===== src/rtl/base64_to_ascii_dec.sv =====
// base64_to_ascii_dec: BASE64 character stream to packed OUT_W-bit ASCII decoder.
// Define BASE64_URL_EN to also accept the URL-safe '-' and '_' characters.
module base64_to_ascii_dec #(
   parameter int OUT_W = 7
) (
   input  logic             clk,
   input  logic             rst,
   input  logic [6:0]       in_char,
   input  logic             in_valid,
   output logic             in_ready,
   output logic [OUT_W-1:0] out_ascii,
   output logic             out_valid,
   input  logic             out_ready,
   output logic             err,
   output logic [3:0]       bit_cnt
);
   localparam int BW = OUT_W + 5;
   localparam logic [3:0] OW = 4'(OUT_W);
   logic [BW-1:0] sh_q, sh_d, ins;
   logic [3:0] cnt_q, cnt_d;
   logic err_q, err_d;
   logic up, lo, dg, plus, slash, pad, legal, acc, emit;
   logic alt62, alt63;
   logic [5:0] idx;
`ifdef BASE64_URL_EN
   assign alt62 = in_char == 7'h2D;
   assign alt63 = in_char == 7'h5F;
`else
   assign alt62 = 1'b0;
   assign alt63 = 1'b0;
`endif
   assign in_ready  = cnt_q < OW;
   assign out_valid = !in_ready;
   assign out_ascii = sh_q[BW-1 -: OUT_W];
   assign err       = err_q;
   assign bit_cnt   = cnt_q;
   always_comb begin
      up    = in_char >= 7'h41 && in_char <= 7'h5A;
      lo    = in_char >= 7'h61 && in_char <= 7'h7A;
      dg    = in_char >= 7'h30 && in_char <= 7'h39;
      plus  = in_char == 7'h2B || alt62;
      slash = in_char == 7'h2F || alt63;
      pad   = in_char == 7'h3D;
      legal = up || lo || dg || plus || slash;
      idx   = up ? 6'(in_char - 7'h41) : lo ? 6'(in_char - 7'h47) :
              dg ? 6'(in_char + 7'h04) : plus ? 6'd62 : 6'd63;
      // held bits stay MSB-aligned, so a new sextet lands just below them
      ins   = {idx, {(BW-6){1'b0}}} >> cnt_q;
      acc   = in_valid && in_ready;
      emit  = out_valid && out_ready;
      sh_d  = emit ? sh_q << OUT_W : (acc && pad) ? '0 : (acc && legal) ? sh_q | ins : sh_q;
      cnt_d = emit ? cnt_q - OW : (acc && pad) ? 4'd0 : (acc && legal) ? cnt_q + 4'd6 : cnt_q;
      err_d = err_q || (acc && !pad && !legal);
   end
   always_ff @(posedge clk) begin
      if (rst) begin
         sh_q  <= '0;
         cnt_q <= '0;
         err_q <= 1'b0;
      end else begin
         sh_q  <= sh_d;
         cnt_q <= cnt_d;
         err_q <= err_d;
      end
   end
endmodule


===== config.mk =====
export PLATFORM = asap7
export DESIGN_NAME = base64_to_ascii_dec
export DESIGN_NICKNAME = d
export VERILOG_FILES = /design/src/rtl/base64_to_ascii_dec.sv
export SDC_FILE = /design/constraint.sdc
export NUM_CORES = 1
export LEC_CHECK = 0
export BUFFER_PORTS_ARGS = -buffer_cell BUFx2_ASAP7_75t_R
export CAP_MARGIN = 20
export CORE_MARGIN = 1
export CORE_UTILIZATION = 44
export CORNER = BC
export DETAILED_ROUTE_END_ITERATION = 16
export PLACE_DENSITY = 0.68
export SLEW_MARGIN = 10
export SYNTH_ARGS = -nofsm -noshare
export SYNTH_HDL_FRONTEND = slang
export SYNTH_SLANG_ARGS = --single-unit

===== constraint.sdc =====
# times in ps, capacitances in fF
create_clock -name clk -period 230 [get_ports clk]
set_input_delay 23 -clock clk [delete_from_list [all_inputs] [get_ports clk]]
set_output_delay 23 -clock clk [all_outputs]
set_load 10 [all_outputs]

Word-level counts from Yosys, hierarchy flattened
Cells that the tools add are included.
{"block": "op_classes", "add_sub_neg": 5, "magnitude_cmp": 7, "n_eq_ne": 3, "shifts": 1, "mux": 10, "bitwise": 1, "reduce_logical": 19}
{"op": "two-way mux 12 bit", "count": 3}
{"op": "== test 7 x 6 -> 1 bit, second input constant", "count": 3}
{"op": "two-way mux 6 bit", "count": 3}
{"op": "greater-or-equal comparator 7 bit, second input constant", "count": 2}
{"op": "less-or-equal comparator 7 bit, second input constant", "count": 2}
{"op": "two-way mux 4 bit", "count": 3}
{"op": "OR 12 bit", "count": 1}
{"op": ">> shifter 12 x 4 -> 12 bit", "count": 1}
{"op": "logical AND 1 bit", "count": 9}
{"op": "greater-or-equal comparator 7 x 6 -> 1 bit, second input constant", "count": 1}
{"op": "less-or-equal comparator 7 x 6 -> 1 bit, second input constant", "count": 1}
{"op": "adder 6 x 3 -> 6 bit, second input constant", "count": 1}
{"op": "subtractor 6 x 1 -> 6 bit, second input constant", "count": 1}
{"op": "subtractor 6 x 3 -> 6 bit, second input constant", "count": 1}
{"op": "logical OR 1 bit", "count": 5}
{"op": "adder 4 x 3 -> 4 bit, second input constant", "count": 1}
{"op": "< comparator 4 x 3 -> 1 bit, second input constant", "count": 1}
{"op": "subtractor 4 x 3 -> 4 bit, second input constant", "count": 1}
{"op": "zero test 1 bit", "count": 3}
{"op": "nonzero test 3 bit", "count": 1}
{"op": "OR reduction 3 bit", "count": 1}
{"op": "two-way mux 1 bit", "count": 1}
{"block": "word_totals", "regBits": 17, "input_bits": 11, "out_inout_bits": 14, "wordCells": 50}

Logic depth before layout (Yosys ltp)
Gate-level depths: netlist of the first run.
{"block": "depth", "word_depth": 10, "ltp_mapped": 9, "ltp_nobuf": 7}

Least setup slack after synthesis of the first run
OpenSTA, ideal clock, no wires.
{"block": "synth_timing", "path_kind": "reg2reg", "from": "register cnt_q[1], in the netlist bit_cnt[1]", "to": "register sh_q[6]", "setup_ps": 15.3, "t_arrival_ps": 230.5, "required_ps": 214.7, "setup_slack_ps": -15.8, "path_stages_with_launch": 10, "path_buffers": 2, "synth_period_minus_slack_ps": 245.8, "path_cell_list": "DFFHQNx1 > BUFx4f > OA31x2 > BUFx3 > NOR2x1 > AO21x1 > NOR2x1 > AND2x2 > AND4x1 > AO221x2"}
{"block": "synth_via", "elab_chain_len": 4, "elab_cells_between_ends": 9, "cone_classes": "1 x order compare; 1 x shift; 1 x bitwise; 6 x reduce/logical"}
{"item": "from (decl)", "line": "20", "text": "logic [3:0] cnt_q, cnt_d;"}
{"item": "from (signal assigned)", "line": "62", "text": "cnt_q <= cnt_d;"}
{"item": "< comparator 4 x 3 -> 1 bit *", "line": "32", "text": "assign in_ready = cnt_q < OW;"}
{"item": "named net in_ready", "line": "10", "text": "output logic in_ready,"}
{"item": "zero test 1 bit or logical AND 1 bit (tied branches)", "line": "33, 49"}
{"item": "logical AND 1 bit, on equally long branches", "line": "50, 51"}
{"item": "OR reduction 3 bit (no source line)"}
{"item": "to (signal assigned)", "line": "57", "text": "sh_q <= '0;"}
{"item": "to (signal assigned)", "line": "61", "text": "sh_q <= sh_d;"}
{"item": "to (decl)", "line": "19", "text": "logic [BW-1:0] sh_q, sh_d, ins;"}
The timed path passes the listed nets; every way through them passes the cells marked *.
A chain may end at the register's enable or synchronous reset.

Worst setup path after layout of the first run
{"block": "layout_timing", "from": "register cnt_q[0], in the netlist bit_cnt[0]", "to": "register sh_q[6]"}
{"block": "layout_via", "elab_chain_len": 4, "elab_cells_between_ends": 9, "cone_classes": "1 x order compare; 1 x shift; 1 x bitwise; 6 x reduce/logical"}
{"item": "< comparator 4 x 3 -> 1 bit", "line": "32"}
{"item": "zero test 1 bit or logical AND 1 bit (tied branches)", "line": "33, 49"}
{"item": "logical AND 1 bit, on equally long branches", "line": "50, 51"}
{"item": "OR reduction 3 bit (no source line)"}
Parallel ways exist; a longest one is shown, timed or not.

==> Implementation_results.wiki, run 1 <==
{| class="wikitable"
! Metric !! Value
|-
| Critical path cell sequence || OA31x2 > NOR2x2 > AO21x1 > NOR2x1 > BUFx3 > AND3x1 > AO221x2
|-
| Fmax || roughly 4900 MHz
|-
| Outcome || complete, no violations
|-
| # resized after CTS || 0
|-
| Routed M2 length || roughly 200 microns
|-
| Via-per-instance ratio || ~7.0
|-
| Sequential area share after synthesis || about a fifth
|-
| Post-synthesis share of cell area spent on full adders, half adders and majority gates || 0.515%
|-
| Total via count after detailed routing || roughly 2.1k
|-
| Netlist Area Pre-Place || 25.5 sq um
|-
| Number of placed I/O pins || 25
|-
| Largest fanout of any net on the critical path || 7
|-
| Growth of design area from synthesis to finish || 14.6%
|-
| TritonCTS buffer count || 3
|-
| Normalized max-slew margin || around 83%
|-
| Drc violations || 0
|-
| Leading register cell type out of synthesis || DFFHQNx1_ASAP7_75t_R
|-
| Total iterations of the first detailed-routing run || 4
|-
| Worst stage delay on the critical path || approximately 49 ps
|-
| GRT overflow || 0
|-
| Class of the worst hold path || input pin to register
|-
| Path type of the worst setup path || register to register
|-
| Clock Tree Buf Depth || 2
|-
| Final design instance area without fill || 29.2 sq um
|-
| Most common cell after layout, fill and taps aside || INVx1_ASAP7_75t_R
|-
| Wire length per cell || around 1.8 microns
|-
| Commonest non-fill, non-tap cells in the layout || 30 x INVx1_ASAP7_75t_R, 28 x BUFx2_ASAP7_75t_R, 19 x BUFx3_ASAP7_75t_R, 17 x DFFHQNx1_ASAP7_75t_R, 15 x AO21x1_ASAP7_75t_R
|-
| Buffer count from post-CTS setup fixing || 0
|-
| Max-slew violation total from the final report || 0
|-
| Xor and xnor area share after synthesis || about 1.3%
|-
| DRC violation total after the first TritonRoute iteration || 49
|-
| Antenna-violating nets left || 0
|-
| Number of antenna repair diodes || 0
|-
| Maximum vdd drop || roughly 3200 uV
|-
| Final critical-path required period || 202 ps
|-
| Placed cells || between 200 and 300
|-
| Share of flip-flops with an asynchronous set or reset after synthesis || 0%
|-
| Critical path capture point type || register
|-
| Final worst path period share || roughly 88%
|-
| Number of setup violations in the final report || 0
|-
| Syn Area/Cell || roughly 0.11 sq um
|-
| Fraction of final layout cells with drive strength greater than 1 || about 43%
|-
| Dominant combinational cell family by area after synthesis || compound AO/OA/AOI/OAI gates
|-
| Clock slew at reported path FFs || between 20 and 25 ps
|-
| Crit-path leading delay family || compound AO/OA/AOI/OAI gates
|-
| Initial Utilization || approximately 46%
|-
| CTS H-Tree Depth || 1
|-
| Routed wl M3 || 281 microns
|-
| Detailed Place HPWL || around 440 microns
|-
| Via count of the first global-routing pass || ~2k
|-
| Worst reg-to-reg setup slack || 28 ps
|-
| Ys Warns || 1
|-
| Yosys cell types || 43
|-
| Clock tree from TritonCTS || done
|-
| Count of buffering cells on the critical path with inverters included || 1
|-
| Cell count after synthesis || 223
|-
| Nets || 260
|-
| Skew final || 1.97 ps
|-
| Largest net degree at the start of global routing || 18
|-
| Static leakage || between 15 and 20 nW
|-
| Clock sink count || 17
|-
| Last weighted congestion value of the routability-driven placer || around 0.54
|-
| Total wirelength of the detailed-routed design || 542 microns
|-
| Die Wd || about 9.6 microns
|-
| First-pass GRT wire length || slightly below 900 microns
|-
| Required time reported for the critical path endpoint || 257 ps
|-
| Area of placed instances || between 20 and 30 sq um
|-
| Clock Latency Late Sink || between 30 and 40 ps
|-
| Post-synthesis simple-gate area fraction || between 20% and 30%
|-
| M4 WL post-DR || around 42 microns
|-
| Clock Tree Root || BUFx2_ASAP7_75t_R
|-
| Filler Cells Inserted || between 300 and 400
|-
| Compound-gate portion of the synthesized area || about two fifths
|-
| Max-cap violations || 0
|-
| Global routing usage summed across all routing layers || between 7 and 8%
|-
| Total negative slack || 0 ps
|-
| Power per cell area || 17900 nW/um^2
|-
| Hold Fails Final Rpt || 0
|-
| Synthesized net count || 234
|-
| Die Footprint || approximately 92 sq um
|-
| Nature of the critical path startpoint || register
|-
| CP max stage cell || DFFHQNx1_ASAP7_75t_R
|-
| Vertical die dimension || 9.61 microns
|-
| Unrepaired setup endpoints after global routing || no
|-
| Row cnt || 27
|-
| Count of non-filler cells in the finished layout || 302
|-
| Data arrival time of the worst path || 230 ps
|-
| Core Box Area || 55.1 sq um
|-
| Number of buffer cells added on primary ports || 24
|-
| Number of synthesized register bits || 17
|-
| Number of buffers inserted for hold repair after clock tree synthesis || 0
|-
| Transition time of the tightest slew-check pin || 54.9 ps
|}
==> where the power goes <==
| group | total (mW) | internal, mW | switching (mW) |
|---|---|---|---|
| clock | 0.0860 | 0.0470 | 0.0390 |
| sequential | 0.141 | 0.133 | 0.00804 |
| combinational | 0.295 | 0.125 | 0.170 |
==> worst reg2reg max path, stage delays in order, from the launching register on <==
cell	delay (ps)
DFFHQNx1_ASAP7_75t_R	49
OA31x2_ASAP7_75t_R	34
NOR2x2_ASAP7_75t_R	10
AO21x1_ASAP7_75t_R	22
NOR2x1_ASAP7_75t_R	15
BUFx3_ASAP7_75t_R	20
AND3x1_ASAP7_75t_R	22
AO221x2_ASAP7_75t_R	22
==> routing by layer <==
| metal | track usage (%) | vias to the layer above | part of all wire (%) |
|---|---|---|---|
| M4 | 1.37 | 18 | 7.7 |
| M6 | 0 | 0 | 0 |
| M2 | 16.4 | 1108 | 37 |
| M5 | 2.19 | 0 | 3.3 |
| M1 | - | 845 | - |
| M3 | 16.3 | 128 | 52 |
| M7 | 0 | - | 0 |
==> path summary, 6_finish.rpt <==
check                 end       start  cells past startpoint
hold / removal        err         rst                      3
setup reg to reg  sh_q[6]  bit_cnt[0]                      7
hold reg to reg       err         err                      1
setup / recovery  sh_q[6]  bit_cnt[0]                      7
==> cell usage after synthesis (2+ instances only) <==
cell | instances | share of area (%)
AO21x1_ASAP7_75t_R | 15 | 5.1
AOI21x1_ASAP7_75t_R | 7 | 3.2
BUFx6f_ASAP7_75t_R | 4 | 2.3
OA211x2_ASAP7_75t_R | 12 | 5.5
AOI22x1_ASAP7_75t_R | 3 | 1.7
XNOR2x2_ASAP7_75t_R | 2 | 1.3
OR2x2_ASAP7_75t_R | 3 | 1.0
OAI22x1_ASAP7_75t_R | 2 | 1.1
NAND3x1_ASAP7_75t_R | 3 | 1.9
OAI21x1_ASAP7_75t_R | 6 | 2.7
AND3x1_ASAP7_75t_R | 5 | 1.7
AND2x2_ASAP7_75t_R | 12 | 4.1
BUFx3_ASAP7_75t_R | 6 | 2.1
OA222x2_ASAP7_75t_R | 2 | 1.4
AO22x1_ASAP7_75t_R | 3 | 1.5
AO211x2_ASAP7_75t_R | 2 | 1.8
AOI221x1_ASAP7_75t_R | 2 | 1.6
NOR2x1_ASAP7_75t_R | 9 | 3.1
OR3x1_ASAP7_75t_R | 11 | 3.8
AND4x1_ASAP7_75t_R | 4 | 1.6
BUFx4f_ASAP7_75t_R | 2 | 0.92
BUFx2_ASAP7_75t_R | 14 | 4.0
INVx1_ASAP7_75t_R | 30 | 5.1
OA21x2_ASAP7_75t_R | 11 | 4.4
NAND2x1_ASAP7_75t_R | 11 | 3.8
AO221x1_ASAP7_75t_R | 4 | 2.3
DFFHQNx1_ASAP7_75t_R | 17 | 19
AO32x1_ASAP7_75t_R | 6 | 2.7
==> cell families (layout without fill, tap and decap cells) <==
logic type               Yosys count  after routing
flip-flops                        17             17
buffers and inverters             57             82
XOR/XNOR                           2              2
adder cells (fa/ha/maj)            1              1
AO/OA/AOI/OAI                     82             82
AND/OR/NAND/NOR                   64             64
==> cell type report <==
class,count,area [sq um],area share (%)
repair buffers,48,4.07,13.9
inverters,30,1.31,4.49
flip-flops and latches,17,4.96,17.0
clock buffers,4,0.452,1.55
well taps,54,1.57,5.39
multi-input cells,149,16.9,57.7
==> through the flow <==
step / setup slack, ps / utilization, % / power (mW) / hold slack [ps]
5_1_grt: 22.8 / 53.0 / 0.537 / 11.3
3_5_place_dp: 6.48 / 52.1 / 0.439 / 36.5
2_1_floorplan: 1.08 / - / 0.404 / 35.3
3_3_place_gp: 7.71 / 52.1 / 0.438 / 36.3
6_report: 27.7 / 53.0 / 0.522 / 11.1
4_1_cts: 28.6 / 52.9 / 0.521 / 0.0826
==> state kept, by name, indices dropped and copies added (netlist names) <==
register and count:
bit_cnt 4, err 1, sh_q 12
Power figures use the tool's default switching activity.
==> run 2: changes to the inputs <==
--- a/config.mk
+++ b/config.mk
@@ -10,6 +10,7 @@
 export CORE_MARGIN = 1
 export CORE_UTILIZATION = 44
 export CORNER = BC
+export CTS_BUF_LIST = BUFx8_ASAP7_75t_R BUFx16f_ASAP7_75t_R
 export DETAILED_ROUTE_END_ITERATION = 16
 export PLACE_DENSITY = 0.68
 export SLEW_MARGIN = 10
==> constraint.sdc (replaced) <==
# times in ps, capacitances in fF
create_clock -name clk -period 170 [get_ports clk]
set_input_delay 17 -clock clk [delete_from_list [all_inputs] [get_ports clk]]
set_output_delay 17 -clock clk [all_outputs]
set_load 10 [all_outputs]
==> run 2 against run 1 <==
The run now ends with setup timing unresolved. Clock-buffer cell count decreased by 1. Maximum frequency increased by 6.2%. Sequential power increased by 37%. Global-route usage increased by 0.30 points. First-iteration DRC count increased by 16%. Critical path type unchanged. Largest cell class unchanged.
==> Implementation_results.wiki, run 2 (synthesized netlist as in run 1, its figures left out) <==
{| class="wikitable"
! Metric !! Value
|-
| Outcome || complete, but fails checks (was complete, no violations)
|-
| Failing checks || setup timing
|-
| M4 WL post-DR || 40 microns (was 42 microns)
|-
| CTS H-Tree Depth || 1 (unchanged)
|-
| Routed wl M3 || 297 microns (was 281 microns)
|-
| Core Box Area || 55.1 sq um (unchanged)
|-
| Proportion of total power due to net switching || 39.4% (was 41.7%)
|-
| Number of antenna repair diodes || 0 (unchanged)
|-
| Setup crit start || bit_cnt[2] (was bit_cnt[0])
|-
| Nets || 291 (was 260)
|-
| Unrepaired setup endpoints after global routing || yes (was no)
|-
| TritonCTS buffer count || 3 (unchanged)
|-
| Wire length per cell || 1.69 microns (was 1.79 microns)
|-
| Hold Fails Final Rpt || 0 (unchanged)
|-
| Number of setup violations in the final report || 17 (was 0)
|-
| Max-slew violation total from the final report || 0 (unchanged)
|-
| Most common cell after layout, fill and taps aside || BUFx3_ASAP7_75t_R (was INVx1_ASAP7_75t_R)
|-
| Worst setup path endpoint || sh_q[4] (was sh_q[6])
|-
| Clock Tree Root || BUFx8_ASAP7_75t_R (was BUFx2_ASAP7_75t_R)
|-
| GRT overflow || 0 (unchanged)
|-
| Clock sink count || 17 (unchanged)
|-
| Combinational group share of total power || 58.0% (was 56.5%)
|-
| Final hold slack || 10.8 ps (was 11.1 ps)
|-
| Class of the worst hold path || input pin to register (unchanged)
|-
| Worst reg-to-reg setup slack || -21 ps (was 28 ps)
|-
| Normalized max-slew margin || 87.7% (was 82.9%)
|-
| Row cnt || 27 (unchanged)
|-
| Internal Dissipation || 0.474 mW (was 0.305 mW)
|-
| DRC violation total after the first TritonRoute iteration || 57 (was 49)
|-
| Largest Register || sh_q (unchanged)
|-
| Required time reported for the critical path endpoint || 201 ps (was 257 ps)
|-
| NetSw || 0.309 mW (was 0.217 mW)
|-
| Final critical-path required period || 191 ps (was 202 ps)
|-
| Skew final || 0.692 ps (was 1.97 ps)
|-
| Global routing usage summed across all routing layers || 7.84% (was 7.54%)
|-
| Nature of the critical path startpoint || register (unchanged)
|-
| Utilization of the core after routing || 59.3% (was 53.0%)
|-
| Data arrival time of the worst path || 221 ps (was 230 ps)
|-
| Static leakage || 21.8 nW (was 18.2 nW)
|-
| Fmax || 5250 MHz (was 4940 MHz)
|-
| Sequential group share of total power || 24.6% (was 27.0%)
|-
| Number of buffer cells added on primary ports || 24 (unchanged)
|-
| Vertical die dimension || 9.61 microns (unchanged)
|-
| Initial Utilization || 46.2% (unchanged)
|-
| Via count of the first global-routing pass || 2096 (was 1950)
|-
| Antenna-violating nets left || 0 (unchanged)
|-
| Commonest non-fill, non-tap cells in the layout || 45 x BUFx3_ASAP7_75t_R, 27 x INVx1_ASAP7_75t_R, 22 x BUFx2_ASAP7_75t_R, 17 x DFFHQNx1_ASAP7_75t_R, 14 x AO21x1_ASAP7_75t_R (was 30 x INVx1_ASAP7_75t_R, 28 x BUFx2_ASAP7_75t_R, 19 x BUFx3_ASAP7_75t_R, 17 x DFFHQNx1_ASAP7_75t_R, 15 x AO21x1_ASAP7_75t_R)
|-
| First-pass GRT wire length || 930 microns (was 888 microns)
|-
| Fraction of final layout cells with drive strength greater than 1 || 52.0% (was 43.1%)
|-
| Clock Tree Buf Depth || 2 (unchanged)
|-
| Path type of the worst setup path || register to register (unchanged)
|-
| Critical path capture point type || register (unchanged)
|-
| Number of placed I/O pins || 25 (unchanged)
|-
| Clock Latency Late Sink || 33 ps (was 34 ps)
|-
| Total wirelength of the detailed-routed design || 564 microns (was 542 microns)
|-
| Total via count after detailed routing || 2189 (was 2099)
|-
| Transition time of the tightest slew-check pin || 39.4 ps (was 54.9 ps)
|-
| Detailed Place HPWL || 450 microns (was 437 microns)
|-
| Growth of design area from synthesis to finish || 28.2% (was 14.6%)
|-
| Final worst path period share || 112% (was 88.0%)
|-
| Largest register FFs || 12 (unchanged)
|-
| Via-per-instance ratio || 6.57 (was 6.95)
|-
| Total iterations of the first detailed-routing run || 2 (was 4)
|-
| Min setup slack post-route || -20.6 ps (was 27.7 ps)
|-
| Portion of total power attributed to the clock network || 17.4% (was 16.5%)
|-
| Maximum vdd drop || 4460 uV (was 3230 uV)
|-
| Total negative slack || -230 ps (was 0 ps)
|-
| Last weighted congestion value of the routability-driven placer || 0.534 (was 0.540)
|-
| Largest fanout of any net on the critical path || 6 (was 7)
|-
| Die Footprint || 92.4 sq um (unchanged)
|-
| Routed M2 length || 212 microns (was 199 microns)
|-
| Die Wd || 9.61 microns (unchanged)
|-
| Power per cell area || 24000 nW/um^2 (was 17900 nW/um^2)
|-
| Clock tree from TritonCTS || done (unchanged)
|-
| Drc violations || 0 (unchanged)
|-
| Max-cap violations || 0 (unchanged)
|-
| FF-to-FF Start || bit_cnt[2] (was bit_cnt[0])
|-
| Number of cells on the worst reg-to-reg path || 7 (unchanged)
|-
| Largest net degree at the start of global routing || 18 (unchanged)
|-
| Clock slew at reported path FFs || 11 ps (was 24 ps)
|-
| Capture point of the worst reg-to-reg path || sh_q[4] (was sh_q[6])
|}
## run 2: cell count changes in the layout (fill, tap and decap cells not counted), moves of 3 or more
cell,before,now
BUFx8_ASAP7_75t_R,0,3
BUFx6f_ASAP7_75t_R,4,8
BUFx3_ASAP7_75t_R,19,45
INVx1_ASAP7_75t_R,30,27
BUFx4f_ASAP7_75t_R,0,3
BUFx2_ASAP7_75t_R,28,22
## run 2: worst max-delay path: stages (launching register included)
cell	delay (ps)
DFFHQNx1_ASAP7_75t_R	42
OA31x2_ASAP7_75t_R	33
AND2x2_ASAP7_75t_R	18
AO21x2_ASAP7_75t_R	23
NOR2x2_ASAP7_75t_R	14
AND2x4_ASAP7_75t_R	19
AO32x1_ASAP7_75t_R	21
AO21x1_ASAP7_75t_R	16
## run 2: per-layer routing
metal	vias to the layer above	part of all wire [%]	track usage [%]
M7	-	0	0
M4	18	7.1	1.19
M2	1160	38	17.1
M1	907	-	-
M6	0	0	0
M5	0	2.5	1.76
M3	104	53	17.4
## run 2: how the worst min path moves through the flow
stage | startpoint | to | slack [ps] | cells past startpoint
after CTS | rst | err | 11 | 3
after floorplan | rst | err | 31 | 2
after global placement | rst | err | 34 | 2
final | rst | err | 11 | 3
after detailed placement | rst | err | 34 | 2
after global routing | rst | err | 11 | 3
## run 2: stage by stage
step	power [mW]	std cells	cell area, sq um	setup WS (ps)
2_1_floorplan	0.553	223	26.1	-48.0
3_3_place_gp	0.619	320	30.7	-45.5
3_5_place_dp	0.621	320	30.7	-46.6
4_1_cts	0.772	330	32.3	-18.2
5_1_grt	0.803	333	32.7	-23.4
6_report	0.783	333	32.7	-20.6
## run 2: cell type report
cell class,count,area [sq um]
Clock buffer,3,0.525
Timing Repair Buffer,79,7.17
Inverter,30,1.39
Multi-Input combinational cell,149,17.0
Fill cell,290,22.4
Sequential cell,17,4.96
Clock inverter,1,0.0583
Tap cell,54,1.57
## run 2: repair_timing
action                                  CTS  global route
pin swaps                                 8             3
hold endpoints to repair                  1             0
resized for setup                        17             7
hold buffers                              1             0
endpoints found under the setup margin   18            18
setup buffers                             5             3
gates cloned                              0             0
## run 2: power by group through the flow
stage	Clock [mW]	Sequential, mW	Combinational [mW]
after global routing	0.139	0.193	0.470
after CTS	0.136	0.193	0.444
after detailed placement	0	0.197	0.424
after global placement	0	0.197	0.423
final	0.136	0.193	0.455
after floorplan	0	0.196	0.357
==> run 3: changes to the inputs <==
--- a/config.mk
+++ b/config.mk
@@ -8,11 +8,11 @@
 export BUFFER_PORTS_ARGS = -buffer_cell BUFx2_ASAP7_75t_R
 export CAP_MARGIN = 20
 export CORE_MARGIN = 1
-export CORE_UTILIZATION = 44
+export CORE_UTILIZATION = 53
 export CORNER = BC
 export CTS_BUF_LIST = BUFx8_ASAP7_75t_R BUFx16f_ASAP7_75t_R
 export DETAILED_ROUTE_END_ITERATION = 16
-export PLACE_DENSITY = 0.68
+export PLACE_DENSITY = 0.79
 export SLEW_MARGIN = 10
 export SYNTH_ARGS = -nofsm -noshare
 export SYNTH_HDL_FRONTEND = slang
==> run 3 against run 2 <==
Combinational power is 5.1% higher. Die area is 14% lower. Power is 2.8% higher. Final area is 2.2% higher. Critical path depth stayed put. First-iteration DRC count is 19% higher. Register-to-register slack hardly changed. The run still ends with setup timing unresolved. Flip-flop and latch count stayed put. Maximum frequency is 0.77% higher. Worst setup slack better by 1.4 ps. Global-route usage is 1.2 points higher.
==> Implementation_results.wiki, run 3 (synthesized netlist as in run 1, its figures left out) <==
{| class="wikitable"
! Metric !! Value
|-
| Outcome || complete, but fails checks (unchanged)
|-
| Failing checks || setup timing (unchanged)
|-
| Skew final || 0.878 ps (was 0.692 ps)
|-
| Class of the worst hold path || input pin to register (unchanged)
|-
| Clock sink count || 17 (unchanged)
|-
| Growth of design area from synthesis to finish || 31.1% (was 28.2%)
|-
| Wire length per cell || 1.80 microns (was 1.69 microns)
|-
| Startpoint of the most critical hold path || rst (unchanged)
|-
| Number of buffer cells added on primary ports || 24 (unchanged)
|-
| Area of placed instances || 30.5 sq um (was 30.7 sq um)
|-
| Clock tree from TritonCTS || done (unchanged)
|-
| Die Wd || 8.93 microns (was 9.61 microns)
|-
| TritonCTS buffer count || 3 (unchanged)
|-
| Largest Register || sh_q (unchanged)
|-
| Clock slew at reported path FFs || 10 ps (was 11 ps)
|-
| Hold Fails Final Rpt || 0 (unchanged)
|-
| Fraction of final layout cells with drive strength greater than 1 || 52.2% (was 52.0%)
|-
| Number of setup violations in the final report || 14 (was 17)
|-
| Power per cell area || 24100 nW/um^2 (was 24000 nW/um^2)
|-
| Final critical-path required period || 189 ps (was 191 ps)
|-
| Number of antenna repair diodes || 0 (unchanged)
|-
| Transition time of the tightest slew-check pin || 36.8 ps (was 39.4 ps)
|-
| Routed wl M3 || 321 microns (was 297 microns)
|-
| Vertical die dimension || 8.93 microns (was 9.61 microns)
|-
| Path type of the worst setup path || register to register (unchanged)
|-
| Placed cells || 314 (was 320)
|-
| Via-per-instance ratio || 6.99 (was 6.57)
|-
| Largest net degree at the start of global routing || 18 (unchanged)
|-
| Worst reg-to-reg setup slack || -19 ps (was -21 ps)
|-
| Terminating pin of the worst hold path || err (unchanged)
|-
| Max-cap violations || 0 (unchanged)
|-
| Unrepaired setup endpoints after global routing || yes (unchanged)
|-
| Commonest non-fill, non-tap cells in the layout || 39 x BUFx3_ASAP7_75t_R, 27 x INVx1_ASAP7_75t_R, 21 x BUFx2_ASAP7_75t_R, 17 x DFFHQNx1_ASAP7_75t_R, 14 x AO21x1_ASAP7_75t_R (was 45 x BUFx3_ASAP7_75t_R, 27 x INVx1_ASAP7_75t_R, 22 x BUFx2_ASAP7_75t_R, 17 x DFFHQNx1_ASAP7_75t_R, 14 x AO21x1_ASAP7_75t_R)
|-
| Nets || 290 (was 291)
|-
| Detailed Place HPWL || 447 microns (was 450 microns)
|-
| Normalized max-slew margin || 88.5% (was 87.7%)
|-
| Nature of the critical path startpoint || register (unchanged)
|-
| Fmax || 5290 MHz (was 5250 MHz)
|-
| Number of instances on the worst hold path || 3 (unchanged)
|-
| Via count of the first global-routing pass || 2071 (was 2096)
|-
| Final worst path period share || 111% (was 112%)
|-
| M4 WL post-DR || 58 microns (was 40 microns)
|-
| Static leakage || 22.9 nW (was 21.8 nW)
|-
| Critical path capture point type || register (unchanged)
|-
| Total iterations of the first detailed-routing run || 4 (was 2)
|-
| Clock Tree Root || BUFx8_ASAP7_75t_R (unchanged)
|-
| Antenna-violating nets left || 0 (unchanged)
|-
| Last weighted congestion value of the routability-driven placer || 0.524 (was 0.534)
|-
| Largest register FFs || 12 (unchanged)
|-
| Data arrival time of the worst path || 215 ps (was 221 ps)
|-
| Largest fanout of any net on the critical path || 6 (unchanged)
|-
| Row cnt || 25 (was 27)
|-
| Core Box Area || 46.3 sq um (was 55.1 sq um)
|-
| Global routing usage summed across all routing layers || 9.02% (was 7.84%)
|-
| Maximum vdd drop || 4990 uV (was 4460 uV)
|-
| Min setup slack post-route || -19.1 ps (was -20.6 ps)
|-
| Capture point of the worst reg-to-reg path || bit_cnt[2] (was sh_q[4])
|-
| Initial Utilization || 55.1% (was 46.2%)
|-
| Clock Latency Late Sink || 34 ps (was 33 ps)
|-
| Clock Tree Buf Depth || 2 (unchanged)
|-
| DRC violation total after the first TritonRoute iteration || 68 (was 57)
|-
| Routed M2 length || 198 microns (was 212 microns)
|-
| First-pass GRT wire length || 928 microns (was 930 microns)
|-
| Total via count after detailed routing || 2292 (was 2189)
|-
| Total wirelength of the detailed-routed design || 592 microns (was 564 microns)
|-
| Count of non-filler cells in the finished layout || 328 (was 333)
|-
| Most common cell after layout, fill and taps aside || BUFx3_ASAP7_75t_R (unchanged)
|-
| CTS H-Tree Depth || 1 (unchanged)
|-
| Required time reported for the critical path endpoint || 196 ps (was 201 ps)
|-
| Number of placed I/O pins || 25 (unchanged)
|-
| Overall Power || 0.805 mW (was 0.783 mW)
|-
| Number of cells on the worst reg-to-reg path || 7 (unchanged)
|-
| Die Footprint || 79.8 sq um (was 92.4 sq um)
|-
| Utilization of the core after routing || 72.2% (was 59.3%)
|-
| Drc violations || 0 (unchanged)
|-
| FF-to-FF Start || bit_cnt[1] (was bit_cnt[2])
|-
| GRT overflow || 0 (unchanged)
|-
| Final design instance area without fill || 33.4 sq um (was 32.7 sq um)
|-
| Max-slew violation total from the final report || 0 (unchanged)
|}
run 3: per-stage QoR:
| step | TNS, ps | setup slack, ps | hold WS, ps |
|---|---|---|---|
| 3_5_place_dp | -661 | -48.0 | 34.3 |
| 2_1_floorplan | -597 | -48.0 | 30.5 |
| 6_report | -192 | -19.1 | 10.1 |
| 5_1_grt | -265 | -23.7 | 10.5 |
| 3_3_place_gp | -641 | -47.0 | 33.7 |
| 4_1_cts | -183 | -18.4 | 9.65 |
run 3: layout make-up:
type | instances | area [sq um]
multi-input combinational | 150 | 17.2
clock buffer | 3 | 0.525
sequential | 17 | 4.96
tap | 50 | 1.46
fill | 220 | 12.9
clock inverter | 1 | 0.0583
inverter | 30 | 1.47
timing repair buffer | 77 | 7.68
run 3: repair_timing:
action                                  in CTS  in global routing
resized for setup                           22                 19
hold buffers                                 1                  0
setup buffers                                3                  5
pin swaps                                    4                  2
hold endpoints to repair                     1                  0
endpoints found under the setup margin      17                 20
cloned                                       1                  0
run 3: critical path, stage by stage (launching register included):
cell	delay, ps
DFFHQNx1_ASAP7_75t_R	41
OA31x2_ASAP7_75t_R	26
AND2x2_ASAP7_75t_R	18
AO21x2_ASAP7_75t_R	24
BUFx6f_ASAP7_75t_R	17
OA33x2_ASAP7_75t_R	29
OAI21x1_ASAP7_75t_R	6
OA211x2_ASAP7_75t_R	19
run 3: worst max-delay path by stage:
stage / from / end / slack [ps] / cells after the start
after floorplan: bit_cnt[1] / sh_q[6] / -48 / 9
after global placement: in_char[1] / sh_q[11] / -47 / 8
after detailed placement: in_char[1] / sh_q[2] / -48 / 9
after CTS: bit_cnt[1] / bit_cnt[2] / -18 / 7
after global routing: bit_cnt[1] / bit_cnt[2] / -24 / 7
final: bit_cnt[1] / bit_cnt[2] / -19 / 7
run 3: metal layers:
| layer | track usage, % | up-vias | part of all wire [%] |
|---|---|---|---|
| M4 | 1.63 | 17 | 9.8 |
| M7 | 0 | - | 0 |
| M5 | 2.36 | 0 | 2.4 |
| M2 | 18.2 | 1224 | 33 |
| M1 | - | 909 | - |
| M6 | 0 | 0 | 0 |
| M3 | 20.9 | 142 | 54 |
run 3: report_power, final:
group | switching (mW) | internal [mW]
sequential | 0.0106 | 0.182
clock | 0.0535 | 0.0818
combinational | 0.252 | 0.226
